===== src/rtl/shift_collector.sv =====
// Serial-in, parallel-out byte collector: gathers MSB-first or LSB-first bits into a byte,
// with early flush and zero/sign-fill realignment of LSB-first partial frames.
module shift_collector (
    input  logic       clk,
    input  logic       rst_n,
    input  logic       in_bit,
    input  logic       in_valid,
    output logic       in_ready,
    input  logic       direction,
    input  logic       arithmetic,
    input  logic       flush,
    output logic [7:0] out_byte,
    output logic [3:0] out_count,
    output logic       out_valid,
    input  logic       out_ready
);

    typedef enum logic [1:0] {IDLE, COLLECT, ALIGN, HOLD} state_t;

    state_t     state_reg;
    logic [7:0] sh_reg;
    logic [3:0] count_reg;
    logic [3:0] remaining_reg;
    logic       dir_reg;
    logic       arith_reg;
    logic       in_ready_reg;
    logic       out_valid_reg;
    logic [7:0] out_byte_reg;
    logic [3:0] out_count_reg;

    logic       accept;
    logic       dir_eff;
    logic [7:0] shift_in;
    logic [3:0] count_inc;
    logic [7:0] align_sh;
    logic [7:0] frame_sh;
    logic [3:0] frame_count;
    logic       frame_end;

    // On the first bit of a frame the order comes straight from the input, not the latch.
    assign accept      = in_valid && in_ready_reg;
    assign dir_eff     = (state_reg == IDLE) ? direction : dir_reg;
    assign shift_in    = dir_eff ? {sh_reg[6:0], in_bit} : {in_bit, sh_reg[7:1]};
    assign count_inc   = count_reg + 4'd1;
    assign align_sh    = {arith_reg & sh_reg[7], sh_reg[7:1]};
    assign frame_sh    = accept ? shift_in : sh_reg;
    assign frame_count = accept ? count_inc : count_reg;
    assign frame_end   = accept ? ((count_inc == 4'd8) || flush)
                                : (flush && (state_reg == COLLECT));

    always_ff @(posedge clk or negedge rst_n) begin
        if (!rst_n) begin
            state_reg     <= IDLE;
            sh_reg        <= 8'h00;
            count_reg     <= 4'd0;
            remaining_reg <= 4'd0;
            dir_reg       <= 1'b0;
            arith_reg     <= 1'b0;
            in_ready_reg  <= 1'b1;
            out_valid_reg <= 1'b0;
            out_byte_reg  <= 8'h00;
            out_count_reg <= 4'd0;
        end else begin
            case (state_reg)
                IDLE, COLLECT: begin
                    if (accept) begin
                        sh_reg    <= shift_in;
                        count_reg <= count_inc;
                        if (state_reg == IDLE) begin
                            dir_reg   <= direction;
                            arith_reg <= arithmetic;
                        end
                    end
                    if (frame_end) begin
                        in_ready_reg <= 1'b0;
                        // Left-order partials are already right-justified; right-order needs realignment.
                        if ((frame_count == 4'd8) || dir_eff) begin
                            state_reg     <= HOLD;
                            out_byte_reg  <= frame_sh;
                            out_count_reg <= frame_count;
                            out_valid_reg <= 1'b1;
                        end else begin
                            state_reg     <= ALIGN;
                            remaining_reg <= 4'd8 - frame_count;
                        end
                    end else if (accept) begin
                        state_reg <= COLLECT;
                    end
                end
                ALIGN: begin
                    sh_reg        <= align_sh;
                    remaining_reg <= remaining_reg - 4'd1;
                    if (remaining_reg == 4'd1) begin
                        state_reg     <= HOLD;
                        out_byte_reg  <= align_sh;
                        out_count_reg <= count_reg;
                        out_valid_reg <= 1'b1;
                    end
                end
                HOLD: begin
                    if (out_ready) begin
                        state_reg     <= IDLE;
                        sh_reg        <= 8'h00;
                        count_reg     <= 4'd0;
                        out_valid_reg <= 1'b0;
                        in_ready_reg  <= 1'b1;
                    end
                end
                default: state_reg <= IDLE;
            endcase
        end
    end

    assign in_ready  = in_ready_reg;
    assign out_valid = out_valid_reg;
    assign out_byte  = out_byte_reg;
    assign out_count = out_count_reg;

endmodule

===== config.mk =====
export PLATFORM = asap7
export DESIGN_NAME = shift_collector
export DESIGN_NICKNAME = d
export VERILOG_FILES = /design/src/rtl/shift_collector.sv
export SDC_FILE = /design/constraint.sdc
export NUM_CORES = 1
export LEC_CHECK = 0
export BUFFER_PORTS_ARGS = -buffer_cell BUFx2_ASAP7_75t_R
export CAP_MARGIN = 40
export CORE_MARGIN = 2.5
export CORE_UTILIZATION = 29
export CORNER = WC
export DETAILED_ROUTE_END_ITERATION = 7
export PLACE_DENSITY = 0.5
export SLEW_MARGIN = 20
export SYNTH_ARGS = -nofsm -noshare
export SYNTH_HDL_FRONTEND = slang
export SYNTH_SLANG_ARGS = --single-unit

===== constraint.sdc =====
# times in ps, capacitances in fF
create_clock -name clk -period 450 [get_ports clk]
set_input_delay 67.5 -clock clk [delete_from_list [all_inputs] [get_ports clk]]
set_output_delay 67.5 -clock clk [all_outputs]
set_load 2 [all_outputs]

==> reports/metrics.yaml <==
setup_path:
  timing.rr.start: "state_reg[0]"
  end_kind: "flip-flop"
  r2r_cells: 6
  critPathBufInv: 1
  cp.required_ps: 501
  cp_slowest_cell: "DFFASRHQNx1"
  arrival_ps: 488
  path_delay_family: "simple AND/OR/NAND/NOR gates"
  start_kind: "flip-flop"
  r2r-end: "out_byte[1]"
  path_class: "flip-flop to flip-flop"
  cp.depth: 6
  path_cells: "AND2x2 -> OR3x1 -> AO221x2 -> NAND3x1 -> BUFx3 -> OA21x2"
  cp_max_fo: 13
  cp_slowest_stage_delay_ps: 116
  rrSetupSlack_ps: 13
route:
  ant_nets: 0
  first_pass_iters: 2
  wirelength_um: 845
  drtIter0Drc: 51
  wl_per_cell_um: 1.98
  vias: 2828
  vias_per_cell: 6.62
  drc: 0
floorplanning:
  dieArea_um2: 270
  start_util_pct: 30.2
  dieHeight_um: 16.4
  die_x_um: 16.4
  io_pins: 22
  rows: 41
  core_area_um2: 126
finish:
  fillers: 644
  num_antenna_cells: 0
  final_cells: 427
  drive_gt1_share_pct: 41.4
  final_core_utilization_pct: 35.4
  num-nets-final: 353
  syn2layout_area_growth_pct: 17.5
place:
  portBuffers: 21
  routabilityCongestion: 0.552
  place_worst_setup_slack_ps: 6.08
  hpwl_um: 655
  dp.cells: 417
clocking:
  cts-htree-levels: 2
  path_clk_slew_ps: 30
  numCtsBuffers: 5
  insertion_delay_ps: 81
  cts.sinks: 34
  cts_tree: "done"
  cts.path.max_buffers: 2
  cts_root_buf: "BUFx4"
synthesis:
  yosysUniqueCellTypes: 36
  syn-cell-area_um2: 37.9
  ys_ff_latch: 34
  avgSynthCellArea_um2: 0.138
  synth-main-ff-cell: "DFFASRHQNx1"
  synth_cells: 275
  ys_seq_area_share_pct: 34.1
  yosysWarningCount: 1
  ys_async_sr_fraction_pct: 100
global_route:
  track_usage_pct: 3.91
  grt_pass1_wl_mm: 1.36
  grt_max_degree: 21
  grt_pass1_vias: 2557
  overflow: 0
run_status:
  status: "complete, no violations"
min_path:
  hp-class: "input pin to asynchronous set/reset pin"
sta:
  tightest_slew_ps: 110
  layout_setup_ws_ps: 12.8
  hold_viol: 0
  slew_violations: 0
  max_freq_ghz: 2.29
  timing.final.crit_share_pct: 97.2
  slew_headroom_pct: 65.6
  setup-violations-final: 0
  skew_ps: 5.94
  finalCriticalPeriod_ps: 437
power:
  p_int_mw: 0.364
  p_clk_share_pct: 6.6
  finalPower_mw: 0.630
  p_seq_share_pct: 25.2
  p_leak_nw: 400
  cellPowerDensity_nw_per_um2: 14200
  power_frac_comb_pct: 68.2
  p_switching_mw: 0.266
  p_sw_share_pct: 42.2
  ir_worst_vdd_mv: 2.32
job:
  maxCapViolCount: 0
==> power by group through the flow <==
stage | Clock, mW | Combinational [mW] | Sequential [mW]
after floorplan | 0 | 0.375 | 0.152
after global placement | 0 | 0.427 | 0.161
after detailed placement | 0 | 0.427 | 0.161
after CTS | 0.0428 | 0.428 | 0.159
after global routing | 0.0456 | 0.454 | 0.162
final | 0.0419 | 0.429 | 0.159
==> cells in the final DEF, fill, tap and decap left out, types with 5 or more instances in the layout <==
| cell type | n |
|---|---|
| OA21x2 | 20 |
| AOI21x1 | 10 |
| BUFx2 | 51 |
| INVx1 | 27 |
| BUFx4 | 5 |
| DFFASRHQNx1 | 34 |
| AO31x2 | 10 |
| AO21x1 | 32 |
| AND2x2 | 5 |
| OAI22x1 | 7 |
| XNOR2x2 | 5 |
| TIEHIx1 | 34 |
| AND3x1 | 8 |
| OA22x2 | 7 |
| OA211x2 | 21 |
| OR3x1 | 15 |
| NAND2x1 | 9 |
| OAI21x1 | 6 |
==> timing repair <==
action	4_1_cts	5_1_grt
setup endpoints to repair	0	12
hold endpoints to repair	13	0
gates resized for setup	0	2
setup buffers	0	2
hold buffers	1	0
==> kinds of logic after synthesis <==
family / Yosys count / synth area share [%]
buf+inv: 57 / 10.2
simple gates: 55 / 13.8
compound gates: 122 / 39.3
flops: 34 / 34.1
xor+xnor: 6 / 2.54
other cells: 1 / 0.116
==> metrics by stage <==
stage / hold slack, ps / instance area, µm² / TNS [ps]
3_3_place_gp: 83.5 / 43.6 / 0
2_1_floorplan: 24.7 / 39.3 / 0
4_1_cts: 17.0 / 44.3 / 0
5_1_grt: 17.0 / 44.5 / -3.70
6_report: 16.9 / 44.5 / 0
3_5_place_dp: 84.5 / 43.6 / 0
==> metal layers <==
metal	wire length (µm)	track usage [%]
M5	17	1.00
M7	0	0
M3	370	6.92
M2	387	9.59
M6	0	0
M4	70	1.65
==> synth_stat cells (6+ instances only) <==
cell type | n | share of area (%)
OA211x2 | 21 | 6.5
AO31x2 | 10 | 6.2
OAI21x1 | 6 | 1.8
NAND2x1 | 9 | 2.1
BUFx2 | 19 | 3.7
INVx1 | 27 | 3.1
DFFASRHQNx1 | 34 | 34
OA22x2 | 7 | 2.7
AOI21x1 | 10 | 3.1
OAI22x1 | 7 | 2.7
AO21x1 | 32 | 7.4
OA21x2 | 20 | 5.4
OR3x1 | 15 | 3.5
AND3x1 | 8 | 1.8
==> worst max path at each step <==
stage	start	endpoint
after CTS	count_reg[0]	out_count[0]
after detailed placement	count_reg[1]	out_count[0]
after floorplan	count_reg[0]	out_byte[1]
after global routing	state_reg[0]	out_byte[5]
after global placement	count_reg[0]	out_count[0]
final	state_reg[0]	out_byte[1]
==> final cells by class <==
cell class / count / area, µm² / area share, %
clock buffer: 7 / 0.656 / 1.47
inverter: 28 / 1.24 / 2.79
multi-input combinational: 183 / 21.1 / 47.4
sequential: 34 / 12.9 / 29.0
tap: 82 / 2.39 / 5.38
tie: 34 / 1.49 / 3.34
timing repair buffer: 59 / 4.74 / 10.7
No activity file was read; power rests on OpenSTA's default activity.
